==> src/rtl/registerfile_multi.sv <==
// registerfile_multi: DEPTH x WIDTH register file with one synchronous write
// port, two registered read ports, per-register "written" flags and a
// sequenced clear-all (one register per cycle, DEPTH busy cycles).
//
// Optional build macro: REGFILE_BYPASS_EN
//   undefined (default) : a same-cycle read and write to one address returns
//                         the old contents and old flag (read-before-write)
//   defined             : the read port returns wdata and rinit=1 for that
//                         case (write-first forwarding, independent per port)
// Port list and read latency are identical in both builds.
module registerfile_multi #(
  parameter int WIDTH  = 8,
  parameter int DEPTH  = 4,
  parameter int ADDR_W = 2
) (
  input  logic              set,
  input  logic              reset,
  input  logic              we,
  input  logic [ADDR_W-1:0] waddr,
  input  logic [WIDTH-1:0]  wdata,
  input  logic              re,
  input  logic [ADDR_W-1:0] raddr0,
  input  logic [ADDR_W-1:0] raddr1,
  output logic [WIDTH-1:0]  rdata0,
  output logic [WIDTH-1:0]  rdata1,
  output logic              rinit0,
  output logic              rinit1,
  output logic              rvalid,
  input  logic              clr,
  output logic              busy
);

  typedef enum logic [0:0] {
    ST_IDLE  = 1'b0,
    ST_CLEAR = 1'b1
  } state_t;

  // True when an index names a physically present register; DEPTH need not
  // be a power of two, so the top of the address space may be unpopulated.
  function automatic logic addr_ok(input logic [ADDR_W-1:0] a);
    return (32'(a) < 32'(DEPTH));
  endfunction

  state_t              state_r;
  state_t              state_s;
  logic [ADDR_W-1:0]   cnt_r;
  logic [ADDR_W-1:0]   cnt_s;
  logic                busy_r;

  logic [WIDTH-1:0]    regs_r  [DEPTH];
  logic                flags_r [DEPTH];

  logic [WIDTH-1:0]    rdata0_r;
  logic [WIDTH-1:0]    rdata1_r;
  logic                rinit0_r;
  logic                rinit1_r;
  logic                rvalid_r;

  logic                idle_s;
  logic                clear_s;
  logic                last_s;
  logic                wr_acc_s;
  logic                rd_acc_s;
  logic [WIDTH-1:0]    rd0_s;
  logic [WIDTH-1:0]    rd1_s;
  logic                ri0_s;
  logic                ri1_s;

  // Qualify requests: clr wins over we/re in IDLE, everything is ignored
  // while the clear sequence runs.
  always_comb begin
    idle_s   = (state_r == ST_IDLE);
    clear_s  = (state_r == ST_CLEAR);
    last_s   = (cnt_r == ADDR_W'(DEPTH - 1));
    wr_acc_s = idle_s && !clr && we && addr_ok(waddr);
    rd_acc_s = idle_s && !clr && re;
  end

  // Next-state and clear-counter logic.
  always_comb begin
    state_s = state_r;
    cnt_s   = cnt_r;
    case (state_r)
      ST_IDLE: begin
        cnt_s = {ADDR_W{1'b0}};
        if (clr) begin
          state_s = ST_CLEAR;
        end else begin
          state_s = ST_IDLE;
        end
      end
      ST_CLEAR: begin
        if (last_s) begin
          state_s = ST_IDLE;
          cnt_s   = {ADDR_W{1'b0}};
        end else begin
          state_s = ST_CLEAR;
          cnt_s   = cnt_r + ADDR_W'(1);
        end
      end
      default: begin
        state_s = ST_IDLE;
        cnt_s   = {ADDR_W{1'b0}};
      end
    endcase
  end

  // Read multiplexers; unpopulated addresses fall through to zero data and
  // a clear flag because the loop never matches them.
  always_comb begin
    rd0_s = {WIDTH{1'b0}};
    rd1_s = {WIDTH{1'b0}};
    ri0_s = 1'b0;
    ri1_s = 1'b0;
    for (int i = 0; i < DEPTH; i++) begin
      rd0_s = (raddr0 == ADDR_W'(i)) ? regs_r[i]  : rd0_s;
      ri0_s = (raddr0 == ADDR_W'(i)) ? flags_r[i] : ri0_s;
      rd1_s = (raddr1 == ADDR_W'(i)) ? regs_r[i]  : rd1_s;
      ri1_s = (raddr1 == ADDR_W'(i)) ? flags_r[i] : ri1_s;
    end
`ifdef REGFILE_BYPASS_EN
    // Forward the accepted write to any port reading the same register.
    if (wr_acc_s && (waddr == raddr0)) begin
      rd0_s = wdata;
      ri0_s = 1'b1;
    end else begin
      rd0_s = rd0_s;
      ri0_s = ri0_s;
    end
    if (wr_acc_s && (waddr == raddr1)) begin
      rd1_s = wdata;
      ri1_s = 1'b1;
    end else begin
      rd1_s = rd1_s;
      ri1_s = ri1_s;
    end
`endif
  end

  // FSM state, clear counter and busy flag; busy mirrors the CLEAR state so
  // it is high for exactly DEPTH cycles.
  always_ff @(posedge set) begin
    if (reset) begin
      state_r <= ST_IDLE;
      cnt_r   <= {ADDR_W{1'b0}};
      busy_r  <= 1'b0;
    end else begin
      state_r <= state_s;
      cnt_r   <= cnt_s;
      busy_r  <= (state_s == ST_CLEAR);
    end
  end

  // Register array and written flags: clear step or accepted write.
  always_ff @(posedge set) begin
    for (int i = 0; i < DEPTH; i++) begin
      if (reset) begin
        regs_r[i]  <= {WIDTH{1'b0}};
        flags_r[i] <= 1'b0;
      end else if (clear_s && (cnt_r == ADDR_W'(i))) begin
        regs_r[i]  <= {WIDTH{1'b0}};
        flags_r[i] <= 1'b0;
      end else if (wr_acc_s && (waddr == ADDR_W'(i))) begin
        regs_r[i]  <= wdata;
        flags_r[i] <= 1'b1;
      end else begin
        regs_r[i]  <= regs_r[i];
        flags_r[i] <= flags_r[i];
      end
    end
  end

  // Registered read ports: load on an accepted read, otherwise hold.
  always_ff @(posedge set) begin
    if (reset) begin
      rdata0_r <= {WIDTH{1'b0}};
      rdata1_r <= {WIDTH{1'b0}};
      rinit0_r <= 1'b0;
      rinit1_r <= 1'b0;
      rvalid_r <= 1'b0;
    end else if (rd_acc_s) begin
      rdata0_r <= rd0_s;
      rdata1_r <= rd1_s;
      rinit0_r <= ri0_s;
      rinit1_r <= ri1_s;
      rvalid_r <= 1'b1;
    end else begin
      rvalid_r <= 1'b0;
    end
  end

  assign rdata0 = rdata0_r;
  assign rdata1 = rdata1_r;
  assign rinit0 = rinit0_r;
  assign rinit1 = rinit1_r;
  assign rvalid = rvalid_r;
  assign busy   = busy_r;

endmodule

==> config.mk <==
export PLATFORM = ihp-sg13g2
export DESIGN_NAME = registerfile_multi
export DESIGN_NICKNAME = d
export VERILOG_FILES = /design/src/rtl/registerfile_multi.sv
export SDC_FILE = /design/constraint.sdc
export NUM_CORES = 1
export LEC_CHECK = 0
export ABC_AREA = 1
export BUFFER_PORTS_ARGS = -buffer_cell sg13g2_buf_1
export CAP_MARGIN = 20
export CORE_MARGIN = 24
export CORE_UTILIZATION = 30
export CTS_CLUSTER_DIAMETER = 200
export DETAILED_ROUTE_END_ITERATION = 16
export GPL_ROUTABILITY_DRIVEN = 0
export PLACE_DENSITY = 0.44
export SLEW_MARGIN = 20
export SYNTH_ARGS = -nofsm -noshare
export SYNTH_HDL_FRONTEND = slang
export SYNTH_SLANG_ARGS = --single-unit
==> constraint.sdc <==
create_clock -name set -period 2 [get_ports set]
set_clock_uncertainty 0.15 [all_clocks]
set_input_delay 0.3 -clock set [delete_from_list [all_inputs] [get_ports set]]
set_output_delay 0.3 -clock set [all_outputs]
set_load 0.02 [all_outputs]
# Word level (Yosys, flattened, before mapping)
# Memory sizes are Yosys's and may differ from the RTL's.
# Cells that the tools add are included.
# totals
reg_bits	22
ramBits	36
inputBits	19
out_inout_bits	20
n_memories	2
# mem_list
memory	depth	word_bits	rd	rd_ports_with_merged_regs	write_ports	line	rtl
regs_r	4	8	4	0	4	50	logic [WIDTH-1:0] regs_r [DEPTH];
flags_r	4	1	4	0	4	51	logic flags_r [DEPTH];
# op_classes
addsub	1
n_eq_ne	12
mux	92
bitwise	25
reduce_logical	16
# op_table
op	count
8-bit two-way mux	20
1-bit two-way mux	69
1-bit bitwise OR	24
2-bit equality test, second input constant	8
1-bit logical AND	11
2-bit by 1-bit equality test with 1-bit output, second input constant	4
2-bit logical NOT	4
2-bit case mux with 2 select lines	1
2-bit by 1-bit adder with 2-bit output, second input constant	1
2-bit two-way mux	1
1-bit case mux with 2 select lines	1
1-bit logical NOT	1
1-bit NOT	1

# Depth between registers and ports, before layout
# Gate-level depths: netlist (run 1).
# logic_depth
depth_word	10
mapped_depth	7

# Worst setup path after synthesis (run 1)
# Ideal clock, no wire load.
# synth_path
path_type	input port to flip-flop
from	in clr
to	reg rdata0_r[3], in the netlist rdata0[3]
setup_ns	0.120
arrival_ns	0.831
required_time_ns	1.730
setup_slack_ns	0.899
cell_stages	6
path_cell_list	nor2_2 nand2_2 buf_4 a21oi_1 nor2b_1 nor2_1
# synth_between
elab_chain_cells	3
# synth_rtl
element	line	rtl
from (decl)	29	input logic clr,
1-bit logical NOT	76	rd_acc_s = idle_s && !clr && re;
1-bit logical AND (2 in a row)	76	
to (signal assigned)	176	rdata0_r <= {WIDTH{1'b0}};
to (signal assigned)	182	rdata0_r <= rd0_s;
to (decl)	53	logic [WIDTH-1:0] rdata0_r;
# Every way passes these cells.
# A chain may end at the register's enable or synchronous reset.

==> metrics.yaml, run 1 <==
cts_tree: "done"
htree_levels: 4
synth_comb_area_leader: "simple AND/OR/NAND/NOR gates"
grt.total_usage: 0.0517
placed_cells: 479
cts_sinks: 58
muxShareOfSynthArea: 0
route.detailed.drc: 0
leakage_nw: 706
end_kind: "flip-flop"
post_dp_cell_area_mm2: 0.00620
viasPerCell: 5.39
worstSetupStartpoint: "busy$_SDFF_PP0_"
postSynthCellCount: 369
overflow: 0
start_util: 0.306
ys_ff_latch: 58
numCtsBuffers: 17
fp.dieH_um: 183
clk_latency_ps: 340
final.setup.tns_ps: 0
hp-start: "wdata[1]"
critPathLaunchType: "flip-flop"
yosysTopAreaCell: "dfrbpq_1"
cts_hold_buf: 0
ys_top_cells_by_area: "dfrbpq_1 (52%), nand3_1 (14%), nand2_1 (12%)"
cts_buffer_depth: 2
drive_above_1_share: 0.0598
root_buffer: "buf_4"
yosys_warnings: 1
dr.pass1.iters: 4
synth-xor-area-share: 0.00266
total_power_mw: 2.76
antenna_found_initial: 0
hold_viol: 0
maxCapViolations: 0
cts_setup_buffers: 0
clkSlewWorstSetupHoldPaths_ps: 30
syn_area_mm2: 0.00545
ys_seq_area_frac: 0.521
n_fill_cell: 1218
fin_cells: 502
avgSynthCellArea_um2: 14.8
crit_path_max_fanout: 8
required_ps: 2070
final_cell_area_mm2: 0.00663
r2r-start: "busy$_SDFF_PP0_"
slew_headroom: 0.850
powerDensity_mw_per_mm2: 417
boundaryPins: 39
hpwl_um: 9780
ir_worst_vdd_uv: 6220
drv_fanout: 1
synthSimpleGateAreaFrac: 0.355
core_mm2: 0.0178
worstPathArrival_ps: 1340
hold_class: "primary input to flip-flop"
synth_top_cell_area_share: 0.521
max_slew.worst_pin.slew_ps: 377
cts_resized: 0
nets: 517
syn2layout_area_growth_pct: 21.6
rows: 35
grt_max_degree: 17
port_buffers: 38
criticalPathCategory: "flip-flop to flip-flop"
outcome: "complete, but fails checks"
period_share: 0.636
post_drt_wl_per_cell_um: 24.1
finalSetupViolCount: 0
synth_compound_area_frac: 0.0743
dieArea_mm2: 0.0334
grt_pass1_vias: 2882
final_cell_mix: "nand2_1 (93), nand3_1 (84), buf_1 (65), dfrbpq_1 (58), tiehi (58)"
clock.fmax_ghz: 0.786
final_common_cell: "nand2_1"
grt_pass1_wl_um: 18800
fin_util: 0.373
first_iter_violations: 103
slew_viol_final: 0
drtAntennaViolNets: 0
synth_cell_types: 20
tapCellCount: 0
routed_wl_um: 12100
rrSetupSlack_ps: 730
period_minus_slack_ps: 1270
grt_setup_unrepaired: "false"
die_w_um: 183
antennaDiodeCount: 0
violations: "fanout limit"
via_count: 2705
-- metrics by stage --
stage | setup WS, ps | hold slack (ps)
finish | 728 | 27.6
global route | 609 | 1.84
CTS | 717 | 23.7
detailed placement | 565 | 140
global placement | 581 | 138
floorplan | 899 | 118
-- flip-flops by register name, indices dropped and copies added (netlist names) --
signal / flops
rdata1: 8
regs_r: 32
rinit1: 1
busy: 1
flags_r: 4
rdata0: 8
rinit0: 1
cnt_r: 2
rvalid: 1
-- cell type report --
cell class,count,area (um2),share of cell area
multi-input cells,279,2360,0.355
inverters,18,103,0.0156
clock inverters,6,32.7,0.00493
tie cells,58,421,0.0635
repair buffers,66,481,0.0726
clock buffers,17,392,0.0591
flip-flops and latches,58,2840,0.429
-- where the power goes --
part	switching [mW]	total (mW)	internal (mW)
logic	0.115	0.163	0.0482
registers	0.0150	1.63	1.61
clock network	0.360	0.972	0.611
-- metal layers --
metal   part of all wire  routed length [um]  track usage  up-vias
Metal1                 -                   -            -     1484
Metal5                 0                   0            0        -
Metal4            0.0090                 109            0        0
Metal2              0.48                5780        0.113     1194
Metal3              0.51                6190       0.0951       27
-- cell usage after synthesis --
master	instances
nand4_1	4
o21ai_1	28
buf_1	9
nor2_2	5
a21oi_1	15
nor2b_1	13
nor2b_2	4
nand3_1	84
buf_4	2
a21oi_2	1
xnor2_1	1
inv_1	17
inv_4	1
nand2_1	93
dfrbpq_1	58
nor3_1	2
nor2_1	28
buf_8	2
nand2_2	1
tiehi	1
-- critical path, cell delays in order, from the launching register on --
cell      delay, ps
dfrbpq_1        200
nor2_2          150
nand2_2         200
buf_1           190
a21oi_1          90
nor2b_1         130
nor2_1           50
-- worst paths after layout --
| path | cells after the start | end |
|---|---|---|
| max | 6 | rdata1[7]$_SDFFE_PP0P_ |
| min | 3 | regs_r[0][1]$_SDFFCE_PN0P_ |
| max reg2reg | 6 | rdata1[7]$_SDFFE_PP0P_ |
| min reg2reg | 2 | flags_r[2]$_SDFFCE_PN0P_ |
-- kinds of logic (layout without fill, tap and decap cells) --
family | after synthesis | in the layout
XOR/XNOR | 1 | 1
AND/OR/NAND/NOR | 234 | 234
flip-flops | 58 | 58
buffers and inverters | 31 | 107
other | 1 | 58
AO/OA/AOI/OAI | 44 | 44
Note: power is estimated with default switching activity, not from simulation.
==> inputs of run 2 (changes only) <==
==> constraint.sdc (replaced) <==
create_clock -name set -period 1.2 [get_ports set]
set_clock_uncertainty 0.15 [all_clocks]
set_input_delay 0.18 -clock set [delete_from_list [all_inputs] [get_ports set]]
set_output_delay 0.18 -clock set [all_outputs]
set_load 0.02 [all_outputs]
==> run 2 against run 1 <==
Net effect:
- die area stayed put
- the run still ends with fanout limit unresolved
- core utilization is 3.4 points higher
- routed wire length is 2.6% higher
- global-route usage is 0.12 points higher
- largest cell class unchanged
- total power is 69% higher
- critical path depth is 2 higher
==> metrics.yaml, run 2 (synthesis gave the netlist of run 1 again) <==
hold_viol: 0  # unchanged
slew_headroom: 0.922  # +0.0726
maxCapViolations: 0  # unchanged
post-place-ws_ps: 6.12  # -558 ps
max_slew.worst_pin.slew_ps: 195  # -182 ps
cts_tree: "done"
placed_cells: 500  # +4.4%
finalSetupViolCount: 0  # unchanged
first_iter_violations: 80  # -22%
antenna_found_initial: 0  # unchanged
end_kind: "flip-flop"
overflow: 0  # unchanged
clock.fmax_ghz: 0.878
metal2_length_um: 6160  # +6.5%
outcome: "complete, but fails checks"
boundaryPins: 39  # unchanged
cts_buffer_depth: 2  # unchanged
final_cell_mix: "nand2_1 (93), nand3_1 (84), buf_1 (69), tiehi (58), dfrbpq_1 (57)"
routed_wl_um: 12400  # +2.6%
top_layer: "Metal4"
layout_setup_ws_ps: 61.0  # -667 ps
grt_pass1_vias: 3093  # +7.3%
drv_fanout: 1  # unchanged
grt_setup_unrepaired: "true"
regArea_mm2: 0.00284  # about the same
largest_register: "regs_r"
post_drt_wl_per_cell_um: 22.9  # -4.6%
drive_above_1_share: 0.106  # +0.0458
syn2layout_area_growth_pct: 32.7
largest_reg_flops: 32  # unchanged
dr.pass1.iters: 4  # unchanged
grt_max_degree: 17  # unchanged
multiInputGateArea_mm2: 0.00236  # +0.15%
required_ps: 1270  # -800 ps
core_mm2: 0.0178  # unchanged
via_count: 2816  # +4.1%
route.metal4.wl_um: 110  # +0.92%
violations: "fanout limit"
fin_util: 0.407  # +0.0341
hpwl_um: 9960  # +1.8%
die_w_um: 183  # unchanged
tapCellCount: 0  # unchanged
cts_sinks: 58  # unchanged
grt.total_usage: 0.0529  # +0.00117
final_common_cell: "nand2_1"
leakage_nw: 687  # -2.7%
htree_levels: 4  # unchanged
criticalPathCategory: "primary input to flip-flop"
slowest_delay_ps: 360  # +160 ps
crit_path_max_fanout: 8  # unchanged
clk_latency_ps: 330  # about the same
nets: 555  # +7.4%
antennaDiodeCount: 0  # unchanged
powerDensity_mw_per_mm2: 646  # +55%
dieArea_mm2: 0.0334  # unchanged
period_minus_slack_ps: 1140
fin_cells: 540  # +7.6%
start_util: 0.306  # unchanged
ir_worst_vdd_uv: 4470  # -28%
metal3_length_um: 6120  # -1.1%
port_buffers: 38  # unchanged
cp_slowest_cell: "dlygate4sd3_1"
clkSlewWorstSetupHoldPaths_ps: 30  # about the same
period_share: 0.949
critPathLaunchType: "primary input"
rows: 35  # unchanged
grt_pass1_wl_um: 19500  # +3.9%
n_fill_cell: 1167  # -4.2%
slew_viol_final: 0  # unchanged
hold_class: "primary input to flip-flop"
fp.dieH_um: 183  # unchanged
crit_path_cell_trace: "dlygate4sd3_1 > buf_1 > buf_8 > inv_1 > buf_8 > buf_1 > nand3_1 > nand2_1"
drtAntennaViolNets: 0  # unchanged
worstPathArrival_ps: 1210  # -130 ps
root_buffer: "buf_4"
total_power_mw: 4.67  # +69%
route.detailed.drc: 0  # unchanged
numCtsBuffers: 17  # unchanged
viasPerCell: 5.21  # -3.2%
-- run 2: cell types whose count changed in the layout (fill, tap and decap cells not counted), sizes merged --
cell / previous run / this run
buf: 83 / 112
dlygate4sd3: 0 / 9
-- run 2: repair_timing --
action,CTS,global route
hold buffers,9,0
gates resized for setup,0,8
setup endpoints to repair,0,7
setup buffers,0,8
hold endpoints to repair,35,0
-- run 2: path summary, 6_finish.rpt --
| path | from | endpoint | slack (ps) | depth (start not counted) |
|---|---|---|---|---|
| setup reg to reg | busy$_SDFF_PP0_ | regs_r[1][4]$_SDFFCE_PN0P_ | 90 | 7 |
| hold / removal | re | rvalid$_SDFF_PP0_ | 10 | 4 |
| hold reg to reg | flags_r[2]$_SDFFCE_PN0P_ | flags_r[2]$_SDFFCE_PN0P_ | 140 | 2 |
| setup / recovery | reset | regs_r[1][7]$_SDFFCE_PN0P_ | 60 | 8 |
-- run 2: area by class of cell --
| class | instances | area share |
|---|---|---|
| timing repair buffer | 104 | 0.149 |
| tie | 58 | 0.0582 |
| clock buffer | 17 | 0.0542 |
| multi-input combinational | 279 | 0.326 |
| clock inverter | 6 | 0.00452 |
| inverter | 18 | 0.0153 |
| sequential | 58 | 0.393 |
-- run 2: stage by stage --
step / setup TNS, ps / hold WS (ps) / area [um2]
after global placement: 0 / 134 / 6570
after detailed placement: 0 / 136 / 6570
after floorplan: 0 / 118 / 5860
final: 0 / 12.4 / 7230
after global routing: -19.7 / 22.2 / 7230
after CTS: 0 / 0.542 / 7140
-- run 2: report_power, final --
part           total (mW)  internal, mW  switching [mW]
combinational       0.345         0.142           0.203
sequential           2.72          2.69          0.0243
clock                1.61          1.02           0.590
-- run 2: worst max-delay path, delay by kind of cell --
kind | cells | cell delay [ps]
buf+inv | 6 | 870
simple gates | 2 | 160
-- run 2: per-layer routing --
| layer | track usage | up-vias |
|---|---|---|
| Metal5 | 0 | - |
| Metal4 | 0 | 0 |
| Metal2 | 0.121 | 1213 |
| Metal1 | - | 1562 |
| Metal3 | 0.0935 | 41 |
==> inputs of run 3 (changes only) <==
==> constraint.sdc (replaced) <==
create_clock -name set -period 1.2 [get_ports set]
set_clock_uncertainty 0.15 [all_clocks]
set_input_delay 0.12 -clock set [delete_from_list [all_inputs] [get_ports set]]
set_output_delay 0.12 -clock set [all_outputs]
set_load 0.02 [all_outputs]
==> run 3 against run 2 <==
Net effect:
- the run still ends with fanout limit unresolved
- via count grew 0.85%
- first-iteration DRC count up 39%
- register-to-register slack worse by 20 ps
- global-route usage about the same
- clock-buffer cell count stayed put
- design area decreased by 2.2%
- non-clock buffer count shrank 8
- die area unchanged
- hold slack better by 60 ps
- critical endpoint unchanged
- core utilization decreased by 0.90 points
- sequential power barely moved
- combinational power shrank 6.4%
==> metrics.yaml, run 3 (synthesis gave the netlist of run 1 again) <==
outcome: "complete, but fails checks"
violations: "fanout limit"
cp_slowest_cell: "dfrbpq_1"
final_cell_area_mm2: 0.00707  # -2.2%
ir_worst_vdd_uv: 8980  # +100%
fp.dieH_um: 183  # unchanged
r2r-start: "busy$_SDFF_PP0_"
dieArea_mm2: 0.0334  # unchanged
tapCellCount: 0  # unchanged
rows: 35  # unchanged
required_ps: 1260  # about the same
period_share: 0.946  # -0.00340
cts_tree: "done"
slew_viol_final: 0  # unchanged
dr.pass1.iters: 4  # unchanged
finalSetupViolCount: 0  # unchanged
final_common_cell: "nand2_1"
worstPathArrival_ps: 1200  # about the same
viasPerCell: 5.34  # +2.4%
drv_fanout: 1  # unchanged
first_iter_violations: 111  # +39%
critPathLaunchType: "flip-flop"
overflow: 0  # unchanged
metal3_usage: 0.0952  # +0.00166
grt.total_usage: 0.0526  # -0.000294
rr_worst_depth: 7  # unchanged
slowest_delay_ps: 180  # -180 ps
antenna_found_initial: 0  # unchanged
via_count: 2840  # +0.85%
n_fill_cell: 1168  # +0.086%
port_buffers: 38  # unchanged
path_buf_inv: 2  # -4
end_kind: "flip-flop"
hpwl_um: 9690  # -2.7%
die_w_um: 183  # unchanged
criticalPathCategory: "flip-flop to flip-flop"
maxCapViolations: 0  # unchanged
routed_wl_um: 12200  # -1.6%
powerDensity_mw_per_mm2: 658  # +2.0%
worstSetupStartpoint: "busy$_SDFF_PP0_"
path_depth: 7  # -1
grt_pass1_vias: 3030  # -2.0%
route.detailed.drc: 0  # unchanged
max_slew.worst_pin.slew_ps: 212  # +16.7 ps
use_metal4: 0.000134  # +0.000134
start_util: 0.306  # unchanged
hold_path_depth: 6  # +2
root_buffer: "buf_4"
period_minus_slack_ps: 1130  # -4.08 ps
syn2layout_area_growth_pct: 29.8
cts_sinks: 58  # unchanged
antennaDiodeCount: 0  # unchanged
post_dp_cell_area_mm2: 0.00632  # -3.7%
grt_setup_unrepaired: "true"
hold_class: "primary input to flip-flop"
largest_register: "regs_r"
core_mm2: 0.0178  # unchanged
post_drt_wl_per_cell_um: 22.9  # -0.11%
crit_path_cell_trace: "nor2_2 > buf_2 > nand3_1 > nor2b_2 > buf_8 > nand3_1 > nand2_1"
largest_reg_flops: 32  # unchanged
hold_viol: 0  # unchanged
grt-busiest-layer: "Metal2"
final_cell_mix: "nand2_1 (93), nand3_1 (84), buf_1 (61), dfrbpq_1 (58), tiehi (58)"
boundaryPins: 39  # unchanged
drive_above_1_share: 0.0940  # -0.0116
critical_path.top_delay_family: "simple AND/OR/NAND/NOR gates"
leakage_nw: 696  # +1.2%
grt_pass1_wl_um: 19500  # +0.15%
clk_latency_ps: 330  # about the same
grtUsagemetal2: 0.117  # -0.00362
htree_levels: 4  # unchanged
path_common_cell: "nand3_1"
slew_headroom: 0.916  # -0.00667
crit_path_max_fanout: 8  # unchanged
hp-start: "raddr0[0]"
drtAntennaViolNets: 0  # unchanged
placed_cells: 488  # -2.4%
clkSlewWorstSetupHoldPaths_ps: 30  # about the same
fin_cells: 532  # -1.5%
numCtsBuffers: 17  # unchanged
total_power_mw: 4.66  # -0.25%
grt_max_degree: 17  # unchanged
cts_buffer_depth: 2  # unchanged
clock.fmax_ghz: 0.881  # +0.36%
nets: 547  # -1.4%
run 3: cell count changes in the layout (fill, tap and decap cells not counted), moves of 3 or more:
cell / previous run / this run
buf_1: 69 / 61
buf_2: 11 / 14
buf_8: 28 / 19
dlygate4sd3_1: 9 / 14
run 3: timing repair:
action	CTS	global route
resized for setup	0	5
hold endpoints to repair	37	0
pin swaps	0	2
setup endpoints to repair	7	39
hold buffers	14	0
setup buffers	2	6
run 3: metal layers:
| metal | wire (um) | share of wire |
|---|---|---|
| Metal2 | 5780 | 0.47 |
| Metal3 | 6190 | 0.51 |
| Metal4 | 229 | 0.019 |
| Metal5 | 0 | 0 |
run 3: cell type report:
cell class / instances / area, um2 / area share
Clock inverter: 6 / 32.7 / 0.00462
Sequential cell: 58 / 2840 / 0.402
Inverter: 18 / 103 / 0.0146
Tie cell: 58 / 421 / 0.0595
Multi-Input combinational cell: 279 / 2360 / 0.333
Timing Repair Buffer: 96 / 927 / 0.131
Clock buffer: 17 / 392 / 0.0554
run 3: worst register-to-register path, stage delays in order (launching register included):
cell and delay (ps):
dfrbpq_1 180, nor2_2 100, buf_2 120, nand3_1 150, nor2b_2 100, buf_8 100, nand3_1 70, nand2_1 40
run 3: stage by stage:
step / utilization / hold slack [ps] / TNS [ps] / setup slack, ps
4_1_cts: 0.395 / 55.0 / 0 / 12.9
6_report: 0.398 / 72.8 / 0 / 65.1
2_1_floorplan: - / 71.1 / 0 / 145
3_5_place_dp: 0.356 / 144 / -57.4 / -11.4
3_3_place_gp: 0.356 / 139 / 0 / 30.8
5_1_grt: 0.398 / 79.0 / -52.6 / -23.3
run 3: final timing paths:
| path | end | slack [ps] |
|---|---|---|
| max | regs_r[1][7]$_SDFFCE_PN0P_ | 70 |
| max reg2reg | regs_r[1][7]$_SDFFCE_PN0P_ | 70 |
| min | rdata0[4]$_SDFFE_PP0P_ | 70 |
| min reg2reg | cnt_r[0]$_SDFF_PP0_ | 150 |
run 3: power by group:
part           internal [mW]  switching (mW)
Clock                   1.02           0.602
Combinational          0.124           0.199
Sequential              2.69          0.0237
